File: src/rtl/wbus_pkg.sv
// Shared definitions for the WBUS arbiter slice.
//   - bus arbitration mode encodings
//   - error counter width
//   - SAP-II bus source indices (position of each driver in src_en/src_data)
//   - small index wrap helper
package wbus_pkg;

  typedef enum logic {
    WBUS_MODE_PRIO = 1'b0,   // highest requesting index wins
    WBUS_MODE_RR   = 1'b1    // rotating start pointer
  } wbus_mode_e;

  localparam int ERR_COUNT_W = 8;

  // SAP-II bus driver positions
  localparam int PC  = 0;
  localparam int ACC = 1;
  localparam int MDR = 2;
  localparam int TMP = 3;
  localparam int B   = 4;
  localparam int C   = 5;
  localparam int ALU = 6;
  localparam int P1  = 7;
  localparam int P2  = 8;

  // (idx + 1) mod n for idx in [0, n-1]
  function automatic int wrap_inc(input int idx, input int n);
    return (idx + 1 >= n) ? 0 : idx + 1;
  endfunction

endpackage

File: src/rtl/wbus_arbiter_if.sv
// WBUS source/loader bundle.
//   src_en    per-source bus request
//   src_lock  per-source lock request (only meaningful with src_en)
//   src_data  source i at [i*WIDTH +: WIDTH]
//   bus       current bus value
//   grant     one-hot grant, zero when idle
//   bus_valid any source enabled
//   contention more than one source enabled
// master: bus drivers/loaders side; slave: the arbiter.
interface wbus_arbiter_if #(
  parameter int WIDTH = 16,
  parameter int N_SRC = 9
);
  logic [N_SRC-1:0]       src_en;
  logic [N_SRC-1:0]       src_lock;
  logic [N_SRC*WIDTH-1:0] src_data;
  logic [WIDTH-1:0]       bus;
  logic [N_SRC-1:0]       grant;
  logic                   bus_valid;
  logic                   contention;

  modport master (
    output src_en, src_lock, src_data,
    input  bus, grant, bus_valid, contention
  );

  modport slave (
    input  src_en, src_lock, src_data,
    output bus, grant, bus_valid, contention
  );
endinterface

File: src/rtl/wbus_rr_picker.sv
// Rotating find-first: scans req starting at index `start`, wrapping
// modulo N_SRC, and returns the first set request as one-hot and index.
//   req    in  N_SRC  request vector
//   start  in  IDX_W  first index to consider (must be < N_SRC)
//   onehot out N_SRC  selected request, zero if none
//   idx    out IDX_W  selected index, zero if none
module wbus_rr_picker #(
  parameter int N_SRC = 9,
  parameter int IDX_W = $clog2(N_SRC)
) (
  input  logic [N_SRC-1:0] req,
  input  logic [IDX_W-1:0] start,
  output logic [N_SRC-1:0] onehot,
  output logic [IDX_W-1:0] idx
);

  always_comb begin
    int  j;
    logic found;
    onehot = '0;
    idx    = '0;
    found  = 1'b0;
    j      = 0;
    for (int k = 0; k < N_SRC; k++) begin
      j = int'(start) + k;
      if (j >= N_SRC) j = j - N_SRC;
      if (!found && req[j]) begin
        found     = 1'b1;
        idx       = IDX_W'(j);
        onehot[j] = 1'b1;
      end
    end
  end

endmodule

File: src/rtl/wbus_arbiter.sv
// Parametrised shared-bus controller for SAP-class CPUs.
// Fixed-priority or round-robin arbitration, multi-cycle locking,
// narrow-source zero-extension, idle hold and contention reporting.
//   CLK        in   system clock, rising edge
//   nCLR       in   asynchronous active-low reset
//   mode       in   0 = fixed priority, 1 = round-robin
//   clr_err    in   synchronous clear of err_sticky / err_count
//   wb         slave modport of wbus_arbiter_if (sources, bus, grant, status)
//   err_sticky out  latched contention
//   err_count  out  saturating contention-cycle count
// Build option: WBUS_ARB_ERR_COUNT_EN builds the err_count counter;
// without it err_count is tied to zero.
module wbus_arbiter
  import wbus_pkg::*;
#(
  parameter int               WIDTH       = 16,
  parameter int               N_SRC       = 9,
  parameter int               NARROW_W    = 8,
  parameter logic [N_SRC-1:0] NARROW_MASK = 9'b1_1111_1110
) (
  input  logic                   CLK,
  input  logic                   nCLR,
  input  logic                   mode,
  input  logic                   clr_err,
  wbus_arbiter_if.slave          wb,
  output logic                   err_sticky,
  output logic [ERR_COUNT_W-1:0] err_count
);

  localparam int               IDX_W       = $clog2(N_SRC);
  localparam logic [WIDTH-1:0] NARROW_BITS = {WIDTH{1'b1}} >> (WIDTH - NARROW_W);

  logic [N_SRC-1:0][WIDTH-1:0] data_m;
  logic [WIDTH-1:0]            hold_q;
  logic [IDX_W-1:0]            rr_ptr;
  logic                        locked;
  logic [IDX_W-1:0]            lock_owner;

  logic [N_SRC-1:0]            rr_oh;
  logic [IDX_W-1:0]            rr_idx;
  logic [N_SRC-1:0]            g_oh;
  logic [IDX_W-1:0]            g_idx;
  logic                        req_any;
  logic                        lock_hold;
  logic                        contention;
  logic [WIDTH-1:0]            sel_data;
  logic [IDX_W-1:0]            ptr_next;

  // Narrow sources only own the low NARROW_W bits; upper bits read as zero.
  for (genvar i = 0; i < N_SRC; i++) begin : g_src
    assign data_m[i] = NARROW_MASK[i] ? (wb.src_data[i*WIDTH +: WIDTH] & NARROW_BITS)
                                      :  wb.src_data[i*WIDTH +: WIDTH];
  end

  wbus_rr_picker #(.N_SRC(N_SRC), .IDX_W(IDX_W)) u_rr (
    .req    (wb.src_en),
    .start  (rr_ptr),
    .onehot (rr_oh),
    .idx    (rr_idx)
  );

  assign req_any    = |wb.src_en;
  assign lock_hold  = locked && wb.src_en[lock_owner];
  assign contention = $countones(wb.src_en) > 1;

  always_comb begin
    g_oh  = '0;
    g_idx = '0;
    if (lock_hold) begin
      // an active lock overrides both modes
      g_idx             = lock_owner;
      g_oh[lock_owner]  = 1'b1;
    end else if (mode == WBUS_MODE_RR) begin
      g_oh  = rr_oh;
      g_idx = rr_idx;
    end else begin
      // ascending scan: last set bit (highest index) wins
      for (int i = 0; i < N_SRC; i++) begin
        if (wb.src_en[i]) begin
          g_oh    = '0;
          g_oh[i] = 1'b1;
          g_idx   = IDX_W'(i);
        end
      end
    end
  end

  assign sel_data = req_any ? data_m[g_idx] : hold_q;
  assign ptr_next = IDX_W'(wrap_inc(int'(g_idx), N_SRC));

  // Combinational outputs are forced quiet while reset is asserted.
  assign wb.bus        = nCLR ? sel_data : '0;
  assign wb.grant      = nCLR ? g_oh     : '0;
  assign wb.bus_valid  = nCLR & req_any;
  assign wb.contention = contention;

  // Any grant implies src_en[g_idx], so the granted source's src_lock alone
  // decides the lock for next cycle: it covers entry, continuation and the
  // release cycle where the owner still drives but drops src_lock.
  always_ff @(posedge CLK or negedge nCLR) begin
    if (!nCLR) begin
      hold_q     <= '0;
      rr_ptr     <= '0;
      locked     <= 1'b0;
      lock_owner <= '0;
    end else if (req_any) begin
      hold_q <= sel_data;
      locked <= wb.src_lock[g_idx];
      if (wb.src_lock[g_idx]) lock_owner <= g_idx;
      else                    rr_ptr     <= ptr_next;
    end else begin
      locked <= 1'b0;
    end
  end

  // clr_err wins over accumulation, but a same-cycle contention still counts.
  always_ff @(posedge CLK or negedge nCLR) begin
    if (!nCLR)            err_sticky <= 1'b0;
    else if (clr_err)     err_sticky <= contention;
    else if (contention)  err_sticky <= 1'b1;
  end

`ifdef WBUS_ARB_ERR_COUNT_EN
  logic [ERR_COUNT_W-1:0] err_cnt_q;

  always_ff @(posedge CLK or negedge nCLR) begin
    if (!nCLR)                              err_cnt_q <= '0;
    else if (clr_err)                       err_cnt_q <= ERR_COUNT_W'(contention);
    else if (contention && err_cnt_q != '1) err_cnt_q <= err_cnt_q + 1'b1;
  end

  assign err_count = err_cnt_q;
`else
  assign err_count = '0;
`endif

endmodule

File: src/flat_wrapper.sv
// flat-port wrapper written by rule: the top's interface ports become plain ports
module wbus_arbiter_flat import wbus_pkg::*;
#(
  parameter int               WIDTH       = 16,
  parameter int               N_SRC       = 9,
  parameter int               NARROW_W    = 8,
  parameter logic [N_SRC-1:0] NARROW_MASK = 9'b1_1111_1110
)
  (CLK, nCLR, mode, clr_err, err_sticky, err_count, wb_src_en, wb_src_lock, wb_src_data, wb_bus, wb_grant, wb_bus_valid, wb_contention);
  wbus_arbiter_if #(.WIDTH(WIDTH), .N_SRC(N_SRC)) wb_i ();
  input  logic CLK;
  input  logic nCLR;
  input  logic mode;
  input  logic clr_err;
  output logic err_sticky;
  output logic [ERR_COUNT_W-1:0] err_count;
  input wire logic [$bits(wb_i.src_en)-1:0] wb_src_en;
  input wire logic [$bits(wb_i.src_lock)-1:0] wb_src_lock;
  input wire logic [$bits(wb_i.src_data)-1:0] wb_src_data;
  output wire logic [$bits(wb_i.bus)-1:0] wb_bus;
  output wire logic [$bits(wb_i.grant)-1:0] wb_grant;
  output wire logic [$bits(wb_i.bus_valid)-1:0] wb_bus_valid;
  output wire logic [$bits(wb_i.contention)-1:0] wb_contention;
  assign wb_i.src_en = wb_src_en;
  assign wb_i.src_lock = wb_src_lock;
  assign wb_i.src_data = wb_src_data;
  assign wb_bus = wb_i.bus;
  assign wb_grant = wb_i.grant;
  assign wb_bus_valid = wb_i.bus_valid;
  assign wb_contention = wb_i.contention;
  wbus_arbiter #(.WIDTH(WIDTH), .N_SRC(N_SRC), .NARROW_W(NARROW_W), .NARROW_MASK(NARROW_MASK)) u_core (.CLK(CLK), .nCLR(nCLR), .mode(mode), .clr_err(clr_err), .wb(wb_i), .err_sticky(err_sticky), .err_count(err_count));
endmodule
File: config.mk
export PLATFORM = asap7
export DESIGN_NAME = wbus_arbiter_flat
export DESIGN_NICKNAME = d
export VERILOG_FILES = /design/src/rtl/wbus_pkg.sv /design/src/rtl/wbus_arbiter_if.sv /design/src/rtl/wbus_rr_picker.sv /design/src/rtl/wbus_arbiter.sv /design/src/flat_wrapper.sv
export SDC_FILE = /design/constraint.sdc
export NUM_CORES = 1
export LEC_CHECK = 0
export ABC_AREA = 1
export BUFFER_PORTS_ARGS = -buffer_cell BUFx2_ASAP7_75t_R
export CORE_AREA = 0.8 0.8 14.6 14.8
export CORNER = TC
export DETAILED_ROUTE_END_ITERATION = 10
export DIE_AREA = 0 0 15.4 15.6
export PLACE_DENSITY_LB_ADDON = 0.15
export SLEW_MARGIN = 20
export SYNTH_ARGS = -nofsm -noshare
export SYNTH_HDL_FRONTEND = slang
export SYNTH_HIERARCHICAL = 1
export SYNTH_MINIMUM_KEEP_SIZE = 0
export SYNTH_SLANG_ARGS = --single-unit
File: constraint.sdc
# times in ps, capacitances in fF
create_clock -name CLK -period 1230 [get_ports CLK]
set_clock_uncertainty 5 [all_clocks]
set_input_delay 246 -clock CLK [delete_from_list [all_inputs] [get_ports CLK]]
set_output_delay 246 -clock CLK [all_outputs]
set_load 1 [all_outputs]
==> results of run 1 <==
[how the worst min path moves through the flow]
stage / start / to / slack, ps / cells past startpoint
3_3_place_gp: u_core/hold_q[15] / u_core/hold_q[15] / 48 / 1
3_5_place_dp: u_core/hold_q[10] / u_core/hold_q[10] / 49 / 1
4_1_cts: u_core/hold_q[10] / u_core/hold_q[10] / 47 / 1
6_report: u_core/hold_q[15] / u_core/hold_q[15] / 47 / 1
5_1_grt: u_core/hold_q[15] / u_core/hold_q[15] / 48 / 1
2_1_floorplan: u_core/hold_q[10] / u_core/hold_q[10] / 47 / 1
[Yosys cell counts]
master / number / area, µm²
BUFx6f: 8 / 1.17
AND4x1: 3 / 0.306
OA211x2: 8 / 0.933
OAI22x1: 1 / 0.146
NAND3x2: 1 / 0.292
AO32x1: 6 / 0.700
OR3x1: 20 / 1.75
NAND2x1: 127 / 11.1
AOI21x1: 58 / 6.77
BUFx4: 1 / 0.102
NOR2x2: 14 / 2.04
AO22x1: 3 / 0.394
AOI221x1: 1 / 0.204
DFFASRHQNx1: 26 / 9.86
OR2x2: 1 / 0.0875
AOI22x1: 2 / 0.292
INVx1: 130 / 5.69
NOR3x2: 4 / 1.17
NAND2x2: 8 / 1.17
INVx3: 3 / 0.219
AO21x1: 57 / 4.99
AND2x2: 45 / 3.94
BUFx5: 1 / 0.117
BUFx2: 37 / 2.70
TIELOx1: 1 / 0.0437
INVx2: 11 / 0.642
AND2x4: 1 / 0.146
OAI21x1: 108 / 12.6
NOR2x1: 157 / 13.7
AOI211x1: 10 / 1.75
BUFx3: 10 / 0.875
TIEHIx1: 1 / 0.0437
XOR2x2: 7 / 1.12
BUFx4f: 2 / 0.233
AND3x1: 20 / 1.75
AO221x1: 1 / 0.146
XNOR2x2: 1 / 0.160
OA21x2: 30 / 3.06
NAND3x1: 54 / 8.66
NOR3x1: 29 / 4.65
OR4x1: 1 / 0.102
[per-layer routing]
layer	vias to the layer above	GRT usage (%)	wire [µm]
M7	-	0	0
M6	0	0	0
M2	4564	27.0	896
M3	481	28.5	1320
M4	64	3.70	248
M1	3487	-	-
M5	0	1.99	61
[layout make-up]
cell class | instances | area share, %
clock buffer | 3 | 0.263
clock inverter | 1 | 0.0627
inverter | 144 | 5.63
multi-input combinational | 778 | 72.4
sequential | 26 | 8.48
tap | 102 | 2.56
tie | 34 | 1.28
timing repair buffer | 145 | 9.34
[cells by family (layout without fill, tap and decap cells)]
| group | after synthesis | after routing |
|---|---|---|
| AO/OA/AOI/OAI | 285 | 285 |
| flip-flops | 26 | 26 |
| other | 2 | 34 |
| XOR/XNOR | 8 | 8 |
| buffers and inverters | 203 | 293 |
| AND/OR/NAND/NOR | 485 | 485 |
[critical path: cells and delay by family]
family | cells | cell delay [ps]
AND/OR/NAND/NOR | 16 | 324
buffers and inverters | 7 | 216
AO/OA/AOI/OAI | 6 | 113
[metrics by stage]
stage / utilization (%) / instances / worst slack, ps / area (µm²) / hold slack, ps
after floorplan: - / 1041 / 186 / 107 / 47.2
after global placement: 61.1 / 1229 / 67.6 / 116 / 48.2
after detailed placement: 61.1 / 1229 / 63.7 / 116 / 48.5
after CTS: 61.3 / 1233 / 62.7 / 116 / 47.4
after global routing: 61.3 / 1233 / 23.6 / 116 / 48.3
final: 61.3 / 1233 / 50.0 / 116 / 46.8
[state kept, by name, summed over array words and instances (netlist names)]
signal             count
u_core/hold_q         16
u_core/locked          1
u_core/lock_owner      4
u_core/err_sticky      1
u_core/rr_ptr          4
==> flow_summary.toml, run 1 <==
[setup_path]
path_common_cell = "NOR2x1"
setup.worst_path.start_class = "primary input"
crit_start = "wb_src_en[5]"
r2r-start = "u_core/rr_ptr[2]"
worstPathArrival_ps = 929
rrSetupSlack_ps = 372
crit_path_end = "wb_bus[6]"
end_kind = "output pin"
reg2reg_to = "u_core/lock_owner[2]"
cpPeakStageDelay_ps = 49
cp.required_ps = 979
critical_path_class = "in2out"
cp_slowest_cell = "INVx1"
crit_fanout = 40
reg2reg_depth = 30

[finish]
nets = 1298
final_common_cell = "NOR2x1"
layout-drive-gt1-share_pct = 25.0
diodes = 0
area_growth_pct = 9.85
seqCellArea_um2 = 9.86
nFillCells = 1208
multi_input_area_um2 = 84.2
layout_common_cells = "NOR2x1, INVx1, BUFx2, NAND2x1, OAI21x1"

[routing]
vias = 8596
antenna_left = 0
remaining_drc_errors = 0
wire_per_inst_um = 2.05
firstDrtPassIters = 4
viasPerCell = 6.97
drt_wl_total_um = 2530
drt_iter0_markers = 126

[flow_run]
cap_viol_max_count = 0

[floorplan]
ios = 202
die_h_um = 15.6
placementRows = 51
die_w_um = 15.4
core_area_um2 = 190
fp.dieArea_um2 = 240
initial_core_util_pct = 55.8

[logic_synthesis]
synth-seq-area-share_pct = 9.31
synth-seq-cells = 26
synth-adder-area-share_pct = 0
yosys.area_share.simple_pct = 48.1
synth-xor-area-share_pct = 1.21
synth-compound-area-share_pct = 30.2
synth.distinct_cells = 41
yosys_warnings = 34
synth_area_um2 = 106
syn_inst = 1009
synth_area_per_cell_um2 = 0.105
synth_comb_area_leader = "simple AND/OR/NAND/NOR gates"

[timing]
rsz0062_at_grt = "false"
tightest_slew_ps = 166
maxSlewHeadroom_pct = 48.2
period_share_pct = 95.9
setup_viol = 0
drv_slew = 0
setup_tns_ps = 0
finalCriticalPeriod_ps = 1180
hold_violations = 0
fmax_mhz = 847

[placement]
place_congestion = 0.599
port_buffers = 129
hpwl_um = 2090

[clock_tree]
cts_setup_buffers = 0
root_buffer = "BUFx4"
cts_buffer_depth = 2
cts_sinks = 26
cts_tree = "done"
path_clk_slew_ps = 29
cts_resized = 0
cts_buffers = 3
cts_hold_buf = 0
clk_latency_ps = 56
h-tree-depth = 1

[worst_hold_path]
hp-class = "reg2reg"

[global_route]
grt_pass1_wl_um = 4020
grt_util_all_layers_pct = 12.7
overflow = 0
grt_max_degree = 44
grt_pass1_vias = 8079

[status]
status = "complete, no violations"
Power of run 1 is not shown: default switching activity piles up to over one toggle a cycle in this logic, so the estimate is an artifact.
==> run 2: changes to the inputs <==
CORE_AREA = 0.8 0.8 16.3 16.5   (was 0.8 0.8 14.6 14.8)
DIE_AREA = 0 0 17.1 17.3   (was 0 0 15.4 15.6)
==> run 2 against run 1 <==
Utilization fell by 13 points. Global-route usage fell by 2.1 points. Hold slack improved by 0.48 ps. Die area rose by 23%. Clock-buffer cell count did not move. Via count rose by 1.8%. Register-to-register slack got worse by 39 ps. Non-clock buffer count did not move. Setup slack improved by 8.1 ps.
==> flow_summary.toml, run 2 (synthesis results as in run 1) <==
[timing]
layout_setup_ws_ps = 58.1
period_share_pct = 95.3
setup_viol = 0
setup_tns_ps = 0
finalCriticalPeriod_ps = 1172
drv_slew = 0
hold_violations = 0
rsz0062_at_grt = "false"
maxSlewHeadroom_pct = 39.3
fmax_mhz = 853
tightest_slew_ps = 194

[finish]
largest-register = "u_core/hold_q"
fin_area_um2 = 117
finalNonFillerCells = 1246
largestRegisters = "u_core/hold_q: 16 flops, u_core/lock_owner: 4 flops, u_core/rr_ptr: 4 flops"
final_common_cell = "NOR2x1"
diodes = 0
seqCellArea_um2 = 9.86
layout-drive-gt1-share_pct = 25.0
layout_common_cells = "NOR2x1, BUFx2, INVx1, NAND2x1, OAI21x1"
area_growth_pct = 10.2
multi_input_area_um2 = 84.2
largest_register_ffs = 16
nFillCells = 1386
nets = 1298

[placement]
place_congestion = 0.567
port_buffers = 129
placed_cells = 1243
placed_cell_area_um2 = 116
post-place-ws_ps = 69.5
hpwl_um = 2170

[clock_tree]
cts_setup_buffers = 0
cts_hold_buf = 0
cts_tree = "done"
clk_latency_ps = 55
cts_sinks = 26
cts_buffers = 3
cts_buffer_depth = 2
root_buffer = "BUFx4"
h-tree-depth = 1
cts_resized = 0
path_clk_slew_ps = 29

[setup_path]
crit_fanout = 17
end_kind = "output pin"
setup.worst_path.start_class = "flop"
cp.required_ps = 979
cp_slowest_cell = "INVx1"
rrSetupSlack_ps = 333
critical_path_class = "reg2out"
cpPeakStageDelay_ps = 78
path_common_cell = "NOR2x1"
worstPathArrival_ps = 921

[routing]
firstDrtPassIters = 4
vias = 8750
dr_wl_m4_um = 238
viasPerCell = 7.02
m2_length_um = 1120
drt_wl_total_um = 2640
wire_per_inst_um = 2.12
drt_iter0_markers = 169
remaining_drc_errors = 0
dr_wl_m3_um = 1240
antenna_left = 0

[floorplan]
ios = 202
core_area_um2 = 242
die_w_um = 17.1
placementRows = 58
initial_core_util_pct = 43.8
fp.dieArea_um2 = 296
die_h_um = 17.3

[global_route]
grt_util_all_layers_pct = 10.7
overflow = 0
grt_pass1_wl_um = 4160
grt_pass1_vias = 8111
grt_max_degree = 44

[status]
status = "complete, no violations"

[flow_run]
cap_viol_max_count = 0

[worst_hold_path]
hp-class = "reg2reg"
run 2: changes by cell type in the layout (fill, tap and decap cells not counted), sizes merged:
cell and change:
INV -1
run 2: routing by layer:
metal	up-vias	part of all wire (%)	global-route usage (%)
M4	64	9.0	2.80
M6	0	0	0
M1	3486	-	-
M7	-	0	0
M2	4750	42	27.0
M5	0	1.4	1.12
M3	450	47	20.8
run 2: area by class of cell:
| cell class | count | area share (%) |
|---|---|---|
| Inverter | 144 | 5.62 |
| Timing Repair Buffer | 145 | 9.36 |
| Tap cell | 116 | 2.90 |
| Clock buffer | 3 | 0.262 |
| Multi-Input combinational cell | 778 | 72.1 |
| Tie cell | 34 | 1.27 |
| Sequential cell | 26 | 8.45 |
run 2: through the flow:
step | util (%) | hold WS (ps)
floorplan | - | 47.2
global placement | 48.1 | 48.4
detailed placement | 48.1 | 48.7
CTS | 48.2 | 47.8
global route | 48.2 | 48.3
finish | 48.2 | 47.3
run 2: critical path, delay by kind of cell (launching register included):
kind                   cells  cell delay [ps]
DFF                        1               59
and+or+nand+nor           19              458
buffers and inverters      5              220
AOI/OAI and AO/OA          6              111
run 2: worst paths after layout:
check / startpoint / to / cells past startpoint
max in group asynchronous: nCLR / u_core/rr_ptr[0] / 1
min in group asynchronous: nCLR / u_core/hold_q[12] / 1
max: u_core/rr_ptr[3] / wb_bus[5] / 30
min: u_core/hold_q[8] / u_core/hold_q[8] / 1
max reg2reg: u_core/rr_ptr[3] / u_core/rr_ptr[3] / 30
min reg2reg: u_core/hold_q[8] / u_core/hold_q[8] / 1
Power of run 2 is left out for the same reason.
==> run 3: changes to the inputs <==
ABC_AREA = not set   (was 1)
CORE_AREA = 0.8 0.8 15.5 15.7   (was 0.8 0.8 16.3 16.5)
DIE_AREA = 0 0 16.3 16.5   (was 0 0 17.1 17.3)
==> run 3 against run 2 <==
Global-route usage rose by 1.6 points. Flip-flop and latch count did not move. Synthesized cell count fell by 14%. Register-to-register slack improved by 45 ps. Synthesized area fell by 9.7%. Fmax rose by 0.36%. Die area fell by 9.1%. Hold slack improved by 3.3 ps. Routed wire length rose by 7.8%. Sequential share of layout area rose by 1.1 points. Via count rose by 7.1%. Critical endpoint is now wb_bus[6].
==> flow_summary.toml, run 3 <==
[status]
status = "complete, no violations"

[timing]
setup_tns_ps = 0
maxSlewHeadroom_pct = 39.3
fmax_mhz = 856
hold_violations = 0
period_share_pct = 94.9
finalCriticalPeriod_ps = 1168
setup_viol = 0
tightest_slew_ps = 194
rsz0062_at_grt = "false"
drv_slew = 0

[setup_path]
cpPeakStageDelay_ps = 51
cp_slowest_cell = "OR5x1"
end_kind = "output pin"
critical_path_class = "in2out"
reg2reg_to = "u_core/lock_owner[0]"
rrSetupSlack_ps = 378
critical_path.cell_chain = "BUFx2, INVx1, OA21x2, OA31x2, OA22x2, AND4x2, AND4x1, BUFx3, OA211x2, OR4x1, AO221x1, AOI22x1, NAND2x1, BUFx3, AND3x1, OA21x2, OR5x1, OA211x2, BUFx2"
setup.worst_path.start_class = "primary input"
r2r-start = "u_core/rr_ptr[0]"
cp.required_ps = 979
reg2reg_depth = 17
worstPathArrival_ps = 917
crit_fanout = 34

[finish]
nets = 1121
area_growth_pct = 7.46
layout_common_cells = "BUFx2, OA21x2, AND3x1, AND2x2, AO21x1"
largest_register_ffs = 16
multi_input_area_um2 = 74.9
layout-drive-gt1-share_pct = 44.4
largest-register = "u_core/hold_q"
nFillCells = 1282
final_common_cell = "BUFx2"
largestRegisters = "u_core/hold_q: 16 flops, u_core/lock_owner: 4 flops, u_core/rr_ptr: 4 flops"
seqCellArea_um2 = 9.86
diodes = 0

[routing]
drt_wl_total_um = 2840
firstDrtPassIters = 4
drt_iter0_markers = 266
viasPerCell = 8.81
remaining_drc_errors = 0
antenna_left = 0
vias = 9372
wire_per_inst_um = 2.67

[logic_synthesis]
synth.distinct_cells = 55
yosys_warnings = 34
synth-seq-area-share_pct = 10.3
async_reset_ff_share_pct = 100
synth-seq-cells = 26
synth_top_area_cell = "OA21x2"
synth_top_area_share_pct = 11.1
synth_top_cells_by_count = "OA21x2, AND3x1, AND2x2"
synth_area_per_cell_um2 = 0.110
synth.area.top_cells = "OA21x2, DFFASRHQNx1, AND3x1"
synth_ff_type = "DFFASRHQNx1"
synth_area_um2 = 95.6
yosysMostFrequentCell = "OA21x2"
syn_inst = 868

[floorplan]
initial_core_util_pct = 43.8
fp.dieArea_um2 = 269
core_area_um2 = 218
ios = 202
die_w_um = 16.3
die_h_um = 16.5
placementRows = 55

[worst_hold_path]
hold_end = "u_core/rr_ptr[1]"
whs_path_depth = 1
hold_start = "u_core/rr_ptr[1]"
hp-class = "reg2reg"

[clock_tree]
cts_buffer_depth = 2
h-tree-depth = 1
cts_buffers = 3
cts_tree = "done"
cts_hold_buf = 0
clk_latency_ps = 56
root_buffer = "BUFx4"
cts_sinks = 26
cts_resized = 0
path_clk_slew_ps = 28
cts_setup_buffers = 0

[global_route]
grt_max_degree = 53
grt_pass1_vias = 8089
grt_pass1_wl_um = 4280
grt_util_all_layers_pct = 12.3
overflow = 0

[placement]
port_buffers = 129
place_congestion = 0.594
hpwl_um = 2030

[flow_run]
cap_viol_max_count = 0
run 3: cell types whose count changed in the layout (fill, tap and decap cells not counted), sizes merged, moves of 21 or more:
| cell | before | now |
|---|---|---|
| NAND2 | 135 | 48 |
| AND3 | 20 | 103 |
| OAI21 | 108 | 14 |
| NAND3 | 55 | 4 |
| AO221 | 1 | 39 |
| OR4 | 1 | 24 |
| AO32 | 6 | 27 |
| INV | 144 | 46 |
| NOR3 | 33 | 5 |
| OA21 | 30 | 104 |
| AND2 | 46 | 70 |
| AOI21 | 58 | 6 |
| NOR2 | 171 | 21 |
run 3: how the worst max path moves through the flow:
stage / start / end / slack, ps / cells after the start
after floorplan: wb_src_en[7] / wb_bus[1] / 173 / 19
after global placement: wb_src_en[5] / wb_bus[7] / 73 / 18
after detailed placement: wb_src_en[5] / wb_bus[7] / 71 / 18
after CTS: wb_src_en[5] / wb_bus[7] / 71 / 18
after global routing: wb_src_en[5] / wb_bus[6] / 39 / 19
final: wb_src_en[4] / wb_bus[6] / 62 / 19
run 3: metal layers:
layer / global-route usage, % / wire length [µm] / vias to the layer above
M3: 24.2 / 1320 / 804
M6: 0 / 0 / 0
M1: - / - / 3442
M4: 3.53 / 368 / 96
M7: 0 / 0 / -
M5: 1.51 / 86 / 2
M2: 30.4 / 1060 / 5028
run 3: final cells by class:
class	instances	area share [%]
multi-input combinational	700	72.9
timing repair buffer	145	10.6
sequential	26	9.59
tap	110	3.12
inverter	45	2.03
tie	34	1.45
clock buffer	3	0.298
clock inverter	1	0.0710
run 3: cells by family (layout without fill, tap and decap cells):
logic type	Yosys count	in the layout	synth area share (%)
xor+xnor	11	11	1.86
other cells	2	34	0.0915
flops	26	26	10.3
buf+inv	140	194	11.3
fa+ha+maj	2	2	0.275
simple gates	354	354	34.8
compound gates	333	333	41.3
run 3: critical path: cells and delay by family:
| family | cells | cell delay [ps] |
|---|---|---|
| compound gates | 8 | 272 |
| buf+inv | 5 | 171 |
| simple gates | 6 | 195 |
run 3: metrics by stage:
stage	cells	setup slack, ps	hold WS, ps	utilization [%]	area, µm²
finish	1064	62.3	50.5	47.1	103
CTS	1064	70.8	51.0	47.1	103
global placement	1060	73.5	51.5	46.9	102
floorplan	900	173	49.8	-	97.0
global route	1064	39.4	53.4	47.1	103
detailed placement	1060	70.5	52.0	46.9	102
Power of run 3 is left out for the same reason.
